## src/rtl/branch_resolve_stage.sv

```systemverilog
// branch_resolve_stage: registered branch-resolution stage of the execute unit.
// Resolves a decoded B-type branch, emits a one-cycle fetch redirect for
// taken branches, squashes wrong-path beats for FLUSH_CYCLES cycles, and
// hands the resolved record downstream over a valid/ready handshake.
// Optional build macro: BRANCH_PERF_CNT_EN adds saturating perf counters.

// compare_gt: a > b, signed or unsigned according to is_signed.
module compare_gt #(
  parameter int WIDTH = 32
) (
  input  logic [WIDTH-1:0] a,
  input  logic [WIDTH-1:0] b,
  input  logic             is_signed,
  output logic             gt
);

  // Select signed or unsigned magnitude comparison.
  always_comb begin
    if (is_signed) gt = $signed(a) > $signed(b);
    else           gt = a > b;
  end

endmodule

module branch_resolve_stage #(
  parameter int WIDTH        = 32,
  parameter int FLUSH_CYCLES = 2
) (
  input  logic             clk,
  input  logic             rst,
  input  logic             in_valid,
  output logic             in_ready,
  input  logic [WIDTH-1:0] in_pc,
  input  logic [WIDTH-1:0] in_imm,
  input  logic [2:0]       in_funct3,
  input  logic [WIDTH-1:0] in_rs1_data,
  input  logic [WIDTH-1:0] in_rs2_data,
  output logic             out_valid,
  input  logic             out_ready,
  output logic [WIDTH-1:0] out_pc,
  output logic             out_taken,
  output logic [WIDTH-1:0] out_target,
  output logic             out_illegal,
  output logic             out_misaligned,
  output logic             redirect_valid,
  output logic [WIDTH-1:0] redirect_pc
`ifdef BRANCH_PERF_CNT_EN
  ,
  output logic [31:0]      perf_branches,
  output logic [31:0]      perf_taken,
  output logic [31:0]      perf_squashed
`endif
);

  typedef enum logic {
    ST_RUN   = 1'b0,
    ST_FLUSH = 1'b1
  } state_e;

  localparam logic [3:0] FLUSH_LOAD = 4'(FLUSH_CYCLES);

  state_e           state;
  state_e           state_nxt;
  logic [3:0]       flush_cnt;

  logic             cmp_signed;
  logic             lt;
  logic             eq;
  logic             res_taken;
  logic             res_illegal;
  logic             res_misaligned;
  logic [WIDTH-1:0] res_target;

  logic             run_accept;
  logic             redirect_fire;

  // compare_gt is fed (rs2, rs1) so its gt output means rs1 < rs2.
  assign cmp_signed = !in_funct3[1];

  compare_gt #(.WIDTH(WIDTH)) u_cmp (
    .a         (in_rs2_data),
    .b         (in_rs1_data),
    .is_signed (cmp_signed),
    .gt        (lt)
  );

  assign eq             = (in_rs1_data == in_rs2_data);
  assign res_target     = in_pc + in_imm;
  assign res_misaligned = res_taken && (res_target[1:0] != 2'b00);

  // Decode funct3 into the branch condition; 010/011 are illegal, never taken.
  always_comb begin
    // NOTE: every always_comb output gets a default first so no path can infer a latch.
    res_taken   = 1'b0;
    res_illegal = 1'b0;
    case (in_funct3)
      3'b000:         res_taken   = eq;
      3'b001:         res_taken   = !eq;
      3'b100, 3'b110: res_taken   = lt;
      3'b101, 3'b111: res_taken   = !lt;
      default:        res_illegal = 1'b1;
    endcase
  end

  // FSM state register and squash-window counter.
  always_ff @(posedge clk) begin
    // NOTE: sequential state uses non-blocking assignments so every flop samples pre-edge values.
    if (rst) begin
      state     <= ST_RUN;
      flush_cnt <= 4'd0;
    end else begin
      state <= state_nxt;
      if (redirect_fire)
        flush_cnt <= FLUSH_LOAD;
      else if (state == ST_FLUSH && flush_cnt != 4'd0)
        flush_cnt <= flush_cnt - 4'd1;
    end
  end

  // FSM next-state: enter FLUSH on a redirect, leave on the last squash cycle.
  always_comb begin
    state_nxt = state;
    case (state)
      ST_RUN:   if (redirect_fire)       state_nxt = ST_FLUSH;
      ST_FLUSH: if (flush_cnt == 4'd1)   state_nxt = ST_RUN;
      default:                           state_nxt = ST_RUN;
    endcase
  end

  // FSM outputs: handshake ready, RUN accept, and redirect decision.
  always_comb begin
    in_ready      = 1'b1;
    run_accept    = 1'b0;
    redirect_fire = 1'b0;
    case (state)
      ST_RUN: begin
        in_ready      = !out_valid || out_ready;
        run_accept    = in_valid && (!out_valid || out_ready);
        redirect_fire = run_accept && res_taken && !res_misaligned && !res_illegal;
      end
      default: in_ready = 1'b1;
    endcase
  end

  // Output record register: load on RUN accept, clear valid once drained.
  always_ff @(posedge clk) begin
    // NOTE: reset is synchronous here; rst is sampled only on the clock edge.
    if (rst) begin
      out_valid      <= 1'b0;
      out_pc         <= '0;
      out_taken      <= 1'b0;
      out_target     <= '0;
      out_illegal    <= 1'b0;
      out_misaligned <= 1'b0;
      redirect_valid <= 1'b0;
    end else begin
      redirect_valid <= redirect_fire;
      if (run_accept) begin
        out_valid      <= 1'b1;
        out_pc         <= in_pc;
        out_taken      <= res_taken;
        out_target     <= res_target;
        out_illegal    <= res_illegal;
        out_misaligned <= res_misaligned;
      end else if (out_ready) begin
        out_valid <= 1'b0;
      end
    end
  end

  // The redirect address is the resolved target of the record just loaded.
  assign redirect_pc = out_target;

`ifdef BRANCH_PERF_CNT_EN
  logic squash_beat;
  assign squash_beat = (state == ST_FLUSH) && in_valid;

  // Saturating performance counters.
  always_ff @(posedge clk) begin
    if (rst) begin
      perf_branches <= '0;
      perf_taken    <= '0;
      perf_squashed <= '0;
    end else begin
      if (run_accept && perf_branches != 32'hFFFF_FFFF)
        perf_branches <= perf_branches + 32'd1;
      if (redirect_fire && perf_taken != 32'hFFFF_FFFF)
        perf_taken <= perf_taken + 32'd1;
      if (squash_beat && perf_squashed != 32'hFFFF_FFFF)
        perf_squashed <= perf_squashed + 32'd1;
    end
  end
`endif

endmodule

```

## config.mk

```make
export PLATFORM = ihp-sg13g2
export DESIGN_NAME = branch_resolve_stage
export DESIGN_NICKNAME = d
export VERILOG_FILES = /design/src/rtl/branch_resolve_stage.sv
export SDC_FILE = /design/constraint.sdc
export NUM_CORES = 1
export LEC_CHECK = 0
export ABC_AREA = 1
export ABC_CLOCK_PERIOD_IN_PS = 5630
export BUFFER_PORTS_ARGS = -buffer_cell sg13g2_buf_2
export CAP_MARGIN = 20
export CORE_ASPECT_RATIO = 1.75
export CORE_MARGIN = 22
export CORE_UTILIZATION = 55
export CTS_BUF_LIST = sg13g2_buf_16
export DETAILED_ROUTE_END_ITERATION = 10
export PLACE_DENSITY = 0.88
export SLEW_MARGIN = 20
export SYNTH_ARGS = -nofsm -noshare
export SYNTH_HDL_FRONTEND = slang
export SYNTH_SLANG_ARGS = --single-unit
export TNS_END_PERCENT = 50
```

## constraint.sdc

```tcl
create_clock -name clk -period 5.63 [get_ports clk]
set_input_delay 0.563 -clock clk [delete_from_list [all_inputs] [get_ports clk]]
set_output_delay 0.563 -clock clk [all_outputs]
set_load 0.02 [all_outputs]
```

# After elaboration in Yosys (flattened, before gate mapping)
# Cells that the tools add are included.
[word_totals]
reg_bits = 74
latchBits = 0
ramBits = 0
mem_bits_ro = 0
out_inout_bits = 102
n_memories = 0
[classes]
addsub = 2
multipliers = 0
n_div = 0
n_lt_le_gt_ge = 2
eq_ne = 7
shifts = 0
mux = 13
bitwise = 1
n_reduce_logical = 20
[op_table]
columns = ["operator", "count"]
rows = [
  ["> comparator 32 bit", 2],
  ["adder 32 bit", 1],
  ["equality test 32 bit", 1],
  ["equality test 3 bit (second input constant)", 4],
  ["2-to-1 mux 1 bit", 9],
  ["logical AND 1 bit", 6],
  ["nonzero test 2 bit", 3],
  ["OR reduction 2 bit", 3],
  ["OR reduction 6 bit", 1],
  ["equality test 4 x 1 -> 1 bit (second input constant)", 1],
  ["logical NOT 1 bit", 4],
  ["2-to-1 mux 2 bit", 2],
  ["case mux 1 bit (4 select lines)", 1],
  ["nonzero test 4 bit", 1],
  ["subtractor 4 x 1 -> 4 bit (second input constant)", 1],
  ["equality test 3 x 1 -> 1 bit (second input constant)", 1],
  ["logical NOT 3 bit", 1],
  ["case mux 1 bit (2 select lines)", 1],
  ["logical OR 1 bit", 1],
  ["NOT 1 bit", 1],
]

# Logic depth before layout (Yosys ltp)
# Gate-level depths: netlist of run 1.
[depth]
word_depth = 11
ltp_mapped = 35
depth_no_buf = 35

# Modules after synthesis
# Synthesis of run 1 repeated with hierarchy kept, for this count alone.
[hier_totals]
hier_cells = 884
area_unflattened_um2 = 10904.3
[by_module_without_submodules]
columns = ["module", "n_inst", "cells_each", "area_per_inst_um2", "seq_area_each_um2"]
rows = [
  ["branch_resolve_stage", 1, 653, 9001.2, 3625.2],
  ["compare_gt", 1, 231, 1903.1, 0.0],
]

# Least setup slack after synthesis of run 1
# No wires, ideal clock.
[synth_path]
path_kind = "input to register"
from = "in in_imm[1]"
to = "reg out_target[30]"
setup_time_ps = 122
arrival_ps = 2311
required_ps = 5508
slack_ps = 3197
cell_stages = 33
path_cell_list = "xor2_1 > nand2_2 > nand2_2 > nand3_1 > nand2_2 > nand3_1 > nand2_2 > nand3_1 > nand2_2 > nand2_2 > nand2_2 > nand2_2 > nand2_2 > nand2_2 > nand2_2 > nand2_2 > nand2_2 > nand2_2 > nand2_2 > nand2_2 > nand2_2 > nand2_2 > nand2_2 > nand2_2 > nand2_2 > nand2_2 > nand3_1 > nand3_1 > nand2_1 > nand2_2 > nor2_1 > nor2_1 > a21oi_2"
[synth_via]
elab_chain_len = 1
[synth_rtl]
columns = ["item", "line_no", "text"]
rows = [
  ["from (decl)", "34", "input logic [WIDTH-1:0] in_imm,"],
  ["adder 32 bit", "88", "assign res_target = in_pc + in_imm;"],
  ["to (signal assigned)", "162", "out_target <= res_target;"],
  ["to (decl)", "42", "output logic [WIDTH-1:0] out_target,"],
]
# No other way between the ends.
# A chain may end at the register's enable or synchronous reset.

# Worst setup path in the final report of run 1
[layout_path]
from = "in in_pc[1]"
to = "reg out_target[26]"
[layout_via]
elab_chain_len = 1
[layout_rtl]
columns = ["item", "line_no", "text"]
rows = [
  ["from (decl)", "33", "input logic [WIDTH-1:0] in_pc,"],
  ["adder 32 bit", "88", ""],
]
# No other way between the ends.

==> results of run 1 <==
## cells by family (layout without fill, tap and decap cells)
| family | Yosys count | count (layout) | synth area share |
|---|---|---|---|
| compound gates | 202 | 202 | 0.195 |
| simple gates | 304 | 304 | 0.266 |
| flops | 74 | 74 | 0.376 |
| xor+xnor | 33 | 33 | 0.0497 |
| buf+inv | 170 | 404 | 0.113 |
| other cells | 1 | 74 | 0.000752 |
## final cells by class
class	instances	area, sq um
Multi-Input combinational cell	539	4920
Timing Repair Buffer	266	2360
Clock inverter	6	32.7
Tie cell	74	537
Sequential cell	74	3630
Fill cell	892	4490
Clock buffer	17	771
Inverter	115	626
## how the worst max path moves through the flow
stage | startpoint | to | slack, ps | cells after the start
finish | in_pc[1] | out_target[26] | 3040 | 31
global route | in_pc[1] | out_target[26] | 2840 | 31
CTS | in_pc[1] | out_target[26] | 3060 | 31
detailed placement | in_pc[1] | out_target[26] | 2830 | 31
global placement | in_pc[1] | out_target[26] | 2940 | 31
floorplan | in_imm[1] | out_target[30] | 3200 | 33
## Yosys cell counts
master and number:
a21o_1 3, a21oi_1 91, a21oi_2 1, a221oi_1 2, a22oi_1 11, and2_1 9
buf_1 51, buf_8 4, dfrbpq_1 74, inv_1 115, nand2_1 104, nand2_2 39
nand2b_1 21, nand3_1 18, nand3b_1 4, nand4_1 4, nor2_1 61, nor2b_1 11
nor3_1 9, nor3_2 1, nor4_1 3, o21ai_1 94, or2_1 20, tiehi 1
xnor2_1 10, xor2_1 23
## metal layers
layer / wire length [um] / vias to the layer above / part of all wire
Metal1: - / 3074 / -
Metal2: 13400 / 2478 / 0.55
Metal3: 10200 / 167 / 0.41
Metal4: 965 / 0 / 0.039
Metal5: 0 / - / 0
## power by group
part,internal (W),switching (W)
clock,0.000438,0.000177
sequential,0.000770,0.0000200
combinational,0.000126,0.000189
total,0.00133,0.000386
## registers in the layout, indices dropped and copies added, names as in the netlist
| register | cells |
|---|---|
| out_pc | 32 |
| redirect_valid | 1 |
| out_target | 32 |
| flush_cnt | 4 |
| out_misaligned | 1 |
| out_valid | 1 |
| state | 1 |
| out_taken | 1 |
| out_illegal | 1 |
## stage by stage
stage,hold WS (ps),utilization
5_1_grt,302,0.742
3_5_place_dp,278,0.695
3_3_place_gp,275,0.695
6_report,283,0.742
4_1_cts,285,0.742
2_1_floorplan,281,-
## worst max-delay path: cells and delay by family
family	cells	cell delay, ps
and+or+nand+nor	27	1730
buffers and inverters	1	70
AOI/OAI and AO/OA	1	60
xor gates and xnor gates	2	270
==> flow_metrics.py, run 1 <==
metrics = {
    "timing": {
        "setup_ws_ps": 3040,
        "final-max-slew-violation-count": 0,
        "slew_headroom": 0.923,
        "rsz0062_at_grt": "false",
        "worst_pin_slew_ps": 193,
        "finalSetupTns_ps": 0,
        "setup_viol": 0,
        "fin_crit_sh": 0.461,
        "fanout_violations": 1,
        "finalHoldViolCount": 0,
        "clock_skew_ps": 3.16,
        "layout_min_cycle_time_ps": 2590,
        "max_clock_freq_ghz": 0.385,
    },
    "placement": {
        "dpl_cell_area_sq_um": 12100,
        "place_ws_ps": 2830,
        "io_buffers": 236,
        "dp.cells": 1068,
        "dp_hpwl_um": 20700,
        "gp_congestion": 0.638,
    },
    "grt": {
        "grt_max_degree": 17,
        "top_usage_layer": "Metal2",
        "first_global_vias": 5396,
        "use_metal3": 0.151,
        "grt_antenna_before_repair": 0,
        "grt_overflow": 0,
        "grt_use_metal2": 0.288,
        "use_metal4": 0.00221,
        "grt_usage": 0.106,
        "grt_pass1_wl_um": 36800,
    },
    "cts": {
        "clk_path_buf_depth": 2,
        "clkSlewWorstSetupHoldPaths_ps": 20,
        "cts_sinks": 74,
        "clock_latency_ps": 210,
        "clock-root-buffer": "buf_16",
        "h-tree-depth": 4,
        "ctsResizeCount": 0,
        "hold_buffers": 0,
        "cts_tree": "done",
        "numCtsBuffers": 17,
        "postCtsSetupRepairBufs": 0,
    },
    "final_layout": {
        "nets": 1222,
        "area_growth_pct": 33.5,
        "mostFrequentLayoutCell": "buf_2",
        "mostFrequentLayoutCells": "buf_2, inv_1, nand2_1",
        "diodes": 0,
        "fin_area_sq_um": 12900,
        "layout.cells.non_filler": 1091,
        "drive_above_1_share": 0.269,
    },
    "run": {
        "cap_viol_max_count": 0,
    },
    "critical_path": {
        "start_kind": "primary input",
        "r2r_end": "out_target[23]",
        "arrival_ps": 2680,
        "crit_path_max_incr_delay_ps": 170,
        "critical_path.max_fanout": 3,
        "criticalPathCategory": "primary input to flop",
        "end_kind": "flop",
        "reg2reg_from": "state",
        "cp_common_cell": "nand2_2",
        "cpMaxStageDelayCell": "xor2_1",
        "worst-r2r-setup-slack_ps": 4040,
        "worst_ep_required_time_ps": 5720,
        "worstRegToRegCells": 9,
    },
    "route": {
        "first_iter_violations": 324,
        "wl_um": 24500,
        "drt_first_pass_iters": 5,
        "drc": 0,
        "ant_nets": 0,
        "wl_per_cell_um": 22.5,
        "via_count": 5719,
        "viasPerCell": 5.24,
    },
    "floorplan": {
        "n_tap_cell": 0,
        "die_area_sq_um": 31600,
        "initial_core_util": 0.556,
        "die_w_um": 144,
        "core_region_area_sq_um": 17400,
        "pin_count": 237,
        "rows": 46,
        "die_h_um": 219,
    },
    "pwr": {
        "p_per_area_nw_per_um2": 134,
        "p_leak_nw": 354,
        "p_total_w": 0.00172,
        "vdd_drop_max_v": 0.00235,
    },
    "synth": {
        "yosysTopAreaCell": "dfrbpq_1",
        "syn_area_sq_um": 9650,
        "synth_seq_cells": 74,
        "synth_top_area_share": 0.376,
        "ys_top_cells_by_area": "dfrbpq_1, o21ai_1, a21oi_1",
        "synthDistinctLibCells": 26,
        "synth-seq-area-share": 0.376,
        "ys_warn_count": 1,
        "syn_area_per_cell_sq_um": 12.3,
        "syn_inst": 784,
    },
    "run_status": {
        "violations": "fanout limit",
        "status": "complete, but fails checks",
    },
    "worst_hold_path": {
        "whs_path_depth": 2,
        "hold_start": "out_pc[13]",
        "hold-path-endpoint": "out_pc[13]",
        "hold_class": "flop to flop",
    },
}
Note: power is estimated with default switching activity, not from simulation.
==> inputs of run 2 (changes only) <==
ABC_CLOCK_PERIOD_IN_PS = 2700   (was 5630)
CORE_UTILIZATION = 51   (was 55)
PLACE_DENSITY = 0.82   (was 0.88)
clock period = 2.7 ns   (was 5.63 ns; I/O delays follow)
==> flow_metrics.py, run 2 (synthesis gave the netlist of run 1 again) <==
metrics = {
    "placement": {
        "io_buffers": 236,
        "dp_hpwl_um": 20800,
        "gp_congestion": 0.639,
    },
    "route": {
        "drc": 0,
        "first_iter_violations": 191,
        "wl_per_cell_um": 22.6,
        "wl_um": 24700,
        "drt_first_pass_iters": 4,
        "via_count": 5617,
        "viasPerCell": 5.13,
        "ant_nets": 0,
    },
    "timing": {
        "finalSetupTns_ps": 0,
        "fanout_violations": 1,
        "setup_viol": 0,
        "clock_skew_ps": 5.31,
        "fin_crit_sh": 0.849,
        "slew_headroom": 0.927,
        "layout_min_cycle_time_ps": 2290,
        "finalHoldViolCount": 0,
        "final-max-slew-violation-count": 0,
        "rsz0062_at_grt": "false",
        "worst_pin_slew_ps": 183,
        "max_clock_freq_ghz": 0.436,
    },
    "cts": {
        "clkSlewWorstSetupHoldPaths_ps": 20,
        "ctsResizeCount": 0,
        "postCtsSetupRepairBufs": 0,
        "hold_buffers": 0,
        "clock-root-buffer": "buf_16",
        "h-tree-depth": 4,
        "numCtsBuffers": 17,
        "clock_latency_ps": 210,
        "cts_tree": "done",
        "cts_sinks": 74,
        "clk_path_buf_depth": 2,
    },
    "grt": {
        "grt_antenna_before_repair": 0,
        "grt_max_degree": 17,
        "first_global_vias": 5444,
        "grt_pass1_wl_um": 36700,
        "grt_usage": 0.0992,
        "grt_overflow": 0,
    },
    "pwr": {
        "p_per_area_nw_per_um2": 278,
        "power.share.switching": 0.225,
        "power.switching_w": 0.000808,
        "pwr-share-seq": 0.459,
        "p_clk_frac": 0.358,
        "p_leak_nw": 417,
        "p_int_w": 0.00278,
        "p_comb_frac": 0.183,
        "p_total_w": 0.00359,
        "vdd_drop_max_v": 0.00712,
    },
    "final_layout": {
        "area_growth_pct": 33.7,
        "mostFrequentLayoutCell": "buf_2",
        "diodes": 0,
        "final_util": 0.700,
        "mostFrequentLayoutCells": "buf_2, inv_1, nand2_1",
        "reg.largest.list": "out_pc: 32 flops, out_target: 32 flops, flush_cnt: 4 flops",
        "drive_above_1_share": 0.269,
        "nets": 1225,
    },
    "floorplan": {
        "die_w_um": 148,
        "n_tap_cell": 0,
        "die_h_um": 226,
        "core_region_area_sq_um": 18400,
        "die_area_sq_um": 33400,
        "initial_core_util": 0.524,
        "pin_count": 237,
        "rows": 47,
    },
    "worst_hold_path": {
        "hold_class": "primary input to flop",
    },
    "critical_path": {
        "end_kind": "flop",
        "arrival_ps": 2380,
        "worst_ep_required_time_ps": 2790,
        "cp_common_cell": "nand2_2",
        "crit_path_max_incr_delay_ps": 110,
        "cpMaxStageDelayCell": "nand3_1",
        "start_kind": "primary input",
        "critical_path.max_fanout": 3,
        "criticalPathCategory": "primary input to flop",
    },
    "run_status": {
        "violations": "fanout limit",
        "status": "complete, but fails checks",
    },
    "run": {
        "cap_viol_max_count": 0,
    },
}
==> run 2: stage by stage <==
| step | instance area (sq um) | setup WS (ps) | hold slack (ps) | std cells |
|---|---|---|---|---|
| after floorplan | 10200 | 560 | 281 | 857 |
| after global routing | 12900 | 199 | 245 | 1094 |
| after global placement | 12100 | 286 | 275 | 1071 |
| final | 12900 | 407 | 244 | 1094 |
| after CTS | 12900 | 435 | 231 | 1094 |
| after detailed placement | 12100 | 231 | 278 | 1071 |
==> run 2: final cells by class <==
| type | instances | area [sq um] |
|---|---|---|
| Multi-Input combinational cell | 539 | 4920 |
| Sequential cell | 74 | 3630 |
| Clock buffer | 17 | 771 |
| Tie cell | 74 | 537 |
| Inverter | 115 | 626 |
| Fill cell | 996 | 5520 |
| Timing Repair Buffer | 269 | 2380 |
| Clock inverter | 6 | 32.7 |
==> run 2: path summary, 6_finish.rpt <==
kind,cells after the start,start,endpoint,slack [ps]
setup / recovery,32,in_pc[0],out_target[26],410
hold / removal,2,rst,out_taken,240
setup reg to reg,8,out_valid,out_pc[16],1320
hold reg to reg,2,out_pc[23],out_pc[23],280
==> run 2: critical path: cells and delay by family <==
| kind | cells | cell delay (ps) |
|---|---|---|
| buffers and inverters | 2 | 170 |
| xor gates and xnor gates | 1 | 110 |
| and+or+nand+nor | 28 | 1770 |
| AOI/OAI and AO/OA | 1 | 60 |
==> run 2: power by group through the flow <==
stage / sequential (W) / clock [W] / combinational, W
2_1_floorplan: 0.00170 / 0 / 0.000361
3_3_place_gp: 0.00166 / 0 / 0.000642
3_5_place_dp: 0.00166 / 0 / 0.000652
4_1_cts: 0.00165 / 0.00130 / 0.000660
5_1_grt: 0.00166 / 0.00133 / 0.000723
6_report: 0.00165 / 0.00129 / 0.000657
==> run 2: metal layers <==
layer | wire length (um) | vias up | track usage
Metal5 | 0 | - | 0
Metal4 | 911 | 0 | 0.000957
Metal1 | - | 3073 | -
Metal3 | 10400 | 163 | 0.146
Metal2 | 13400 | 2381 | 0.263
==> inputs of run 3 (changes only) <==
ABC_CLOCK_PERIOD_IN_PS = 1900   (was 2700)
CORE_UTILIZATION = 46   (was 51)
PLACE_DENSITY = 0.78   (was 0.82)
clock period = 1.9 ns   (was 2.7 ns; I/O delays follow)
==> flow_metrics.py, run 3 (synthesis gave the netlist of run 1 again) <==
metrics = {
    "run_status": {
        "status": "complete, but fails checks",
        "violations": "fanout limit, setup timing",
    },
    "floorplan": {
        "initial_core_util": 0.468,
        "die_w_um": 153,
        "n_tap_cell": 0,
        "pin_count": 237,
        "rows": 50,
        "die_area_sq_um": 36100,
        "die_h_um": 236,
        "core_region_area_sq_um": 20600,
    },
    "timing": {
        "layout_min_cycle_time_ps": 2140,
        "slew_headroom": 0.918,
        "worst_pin_slew_ps": 207,
        "finalHoldViolCount": 0,
        "final-max-slew-violation-count": 0,
        "fin_crit_sh": 1.13,
        "rsz0062_at_grt": "true",
        "clock_skew_ps": 5.43,
        "fanout_violations": 1,
        "setup_viol": 18,
        "setup_ws_ps": -240,
        "max_clock_freq_ghz": 0.467,
    },
    "final_layout": {
        "diodes": 0,
        "fin_area_sq_um": 14100,
        "mostFrequentLayoutCell": "buf_2",
        "layout.cells.non_filler": 1230,
        "area_growth_pct": 46.1,
        "drive_above_1_share": 0.265,
        "nets": 1361,
        "mostFrequentLayoutCells": "buf_2, buf_1, inv_1",
        "reg.largest.list": "out_pc: 32 flops, out_target: 32 flops, flush_cnt: 4 flops",
    },
    "route": {
        "wl_metal3_um": 11100,
        "highest_layer": "Metal4",
        "ant_nets": 0,
        "wl_um": 26900,
        "via_count": 6133,
        "first_iter_violations": 432,
        "wl_per_cell_um": 21.9,
        "routed-wl-metal4_um": 1500,
        "drc": 0,
        "metal2_length_um": 14300,
        "viasPerCell": 4.99,
        "drt_first_pass_iters": 5,
    },
    "grt": {
        "first_global_vias": 5997,
        "grt_overflow": 0,
        "grt_max_degree": 17,
        "grt_pass1_wl_um": 40600,
        "grt_usage": 0.102,
        "grt_antenna_before_repair": 0,
    },
    "cts": {
        "hold_buffers": 0,
        "h-tree-depth": 4,
        "clk_path_buf_depth": 2,
        "cts_tree": "done",
        "clock-root-buffer": "buf_16",
        "clock_latency_ps": 220,
        "clkSlewWorstSetupHoldPaths_ps": 20,
        "numCtsBuffers": 17,
        "cts_sinks": 74,
    },
    "worst_hold_path": {
        "hold_class": "primary input to flop",
        "hold_start": "in_pc[6]",
    },
    "critical_path": {
        "cp_common_cell": "buf_1",
        "end_kind": "flop",
        "reg2reg_from": "out_valid",
        "crit_family": "buffers and inverters",
        "worst_ep_required_time_ps": 1990,
        "critical_path.max_fanout": 3,
        "criticalPathCategory": "primary input to flop",
        "cp_num_buf_inv": 20,
        "arrival_ps": 2230,
        "crit_path_max_incr_delay_ps": 140,
        "critPathLaunch": "in_pc[1]",
        "start_kind": "primary input",
        "cpMaxStageDelayCell": "xor2_1",
    },
    "placement": {
        "dp.cells": 1157,
        "dp_hpwl_um": 21800,
        "io_buffers": 236,
        "gp_congestion": 0.640,
        "dpl_cell_area_sq_um": 12700,
    },
    "pwr": {
        "vdd_drop_max_v": 0.00723,
        "p_leak_nw": 493,
        "p_per_area_nw_per_um2": 373,
    },
    "run": {
        "cap_viol_max_count": 0,
    },
}
## run 3: cell count changes in the layout (fill, tap and decap cells not counted), moves of 7 or more
cell / delta
buf_1: +120
buf_2: +11
nand2_1: -7
nand2_2: +7
## run 3: per-stage QoR
step	setup TNS [ps]	setup WS, ps	utilization	power, W	hold WS (ps)
after floorplan	-603	-160	-	0.00293	281
after CTS	-1340	-181	0.682	0.00525	136
after global routing	-5090	-400	0.684	0.00547	151
final	-2740	-240	0.684	0.00525	168
after detailed placement	-5350	-451	0.618	0.00334	278
after global placement	-4160	-366	0.618	0.00332	275
## run 3: power breakdown
part	internal, W	switching [W]	total [W]
logic	0.000464	0.000610	0.00107
clock network	0.00130	0.000540	0.00184
registers	0.00228	0.0000611	0.00234
## run 3: path summary, 6_finish.rpt
path	endpoint	slack [ps]	depth (start not counted)
max	flush_cnt[1]	-240	25
min	out_pc[6]	170	3
max reg2reg	out_pc[21]	630	7
min reg2reg	out_pc[18]	280	2
## run 3: worst register-to-register path, delay by kind of cell (launching register included)
kind | cells | stage delay [ps]
DFF | 1 | 190
buffers and inverters | 3 | 620
AOI/OAI and AO/OA | 2 | 150
and+or+nand+nor | 2 | 190
## run 3: area by class of cell
type / count / area [sq um]
Timing Repair Buffer: 405 / 3500
Inverter: 115 / 631
Clock inverter: 6 / 32.7
Clock buffer: 17 / 771
Sequential cell: 74 / 3630
Fill cell: 1086 / 6500
Tie cell: 74 / 537
Multi-Input combinational cell: 539 / 4990
## run 3: repair_timing
| item | in CTS | in global routing |
|---|---|---|
| endpoints found under the setup margin | 10 | 22 |
| resized for setup | 9 | 30 |
| pin swaps | 1 | 4 |
| setup buffers | 59 | 10 |
| cloned | 0 | 0 |
## run 3: per-layer routing
| metal | track usage | up-vias |
|---|---|---|
| Metal1 | - | 3356 |
| Metal2 | 0.268 | 2593 |
| Metal3 | 0.146 | 184 |
| Metal4 | 0.0123 | 0 |
| Metal5 | 0 | - |
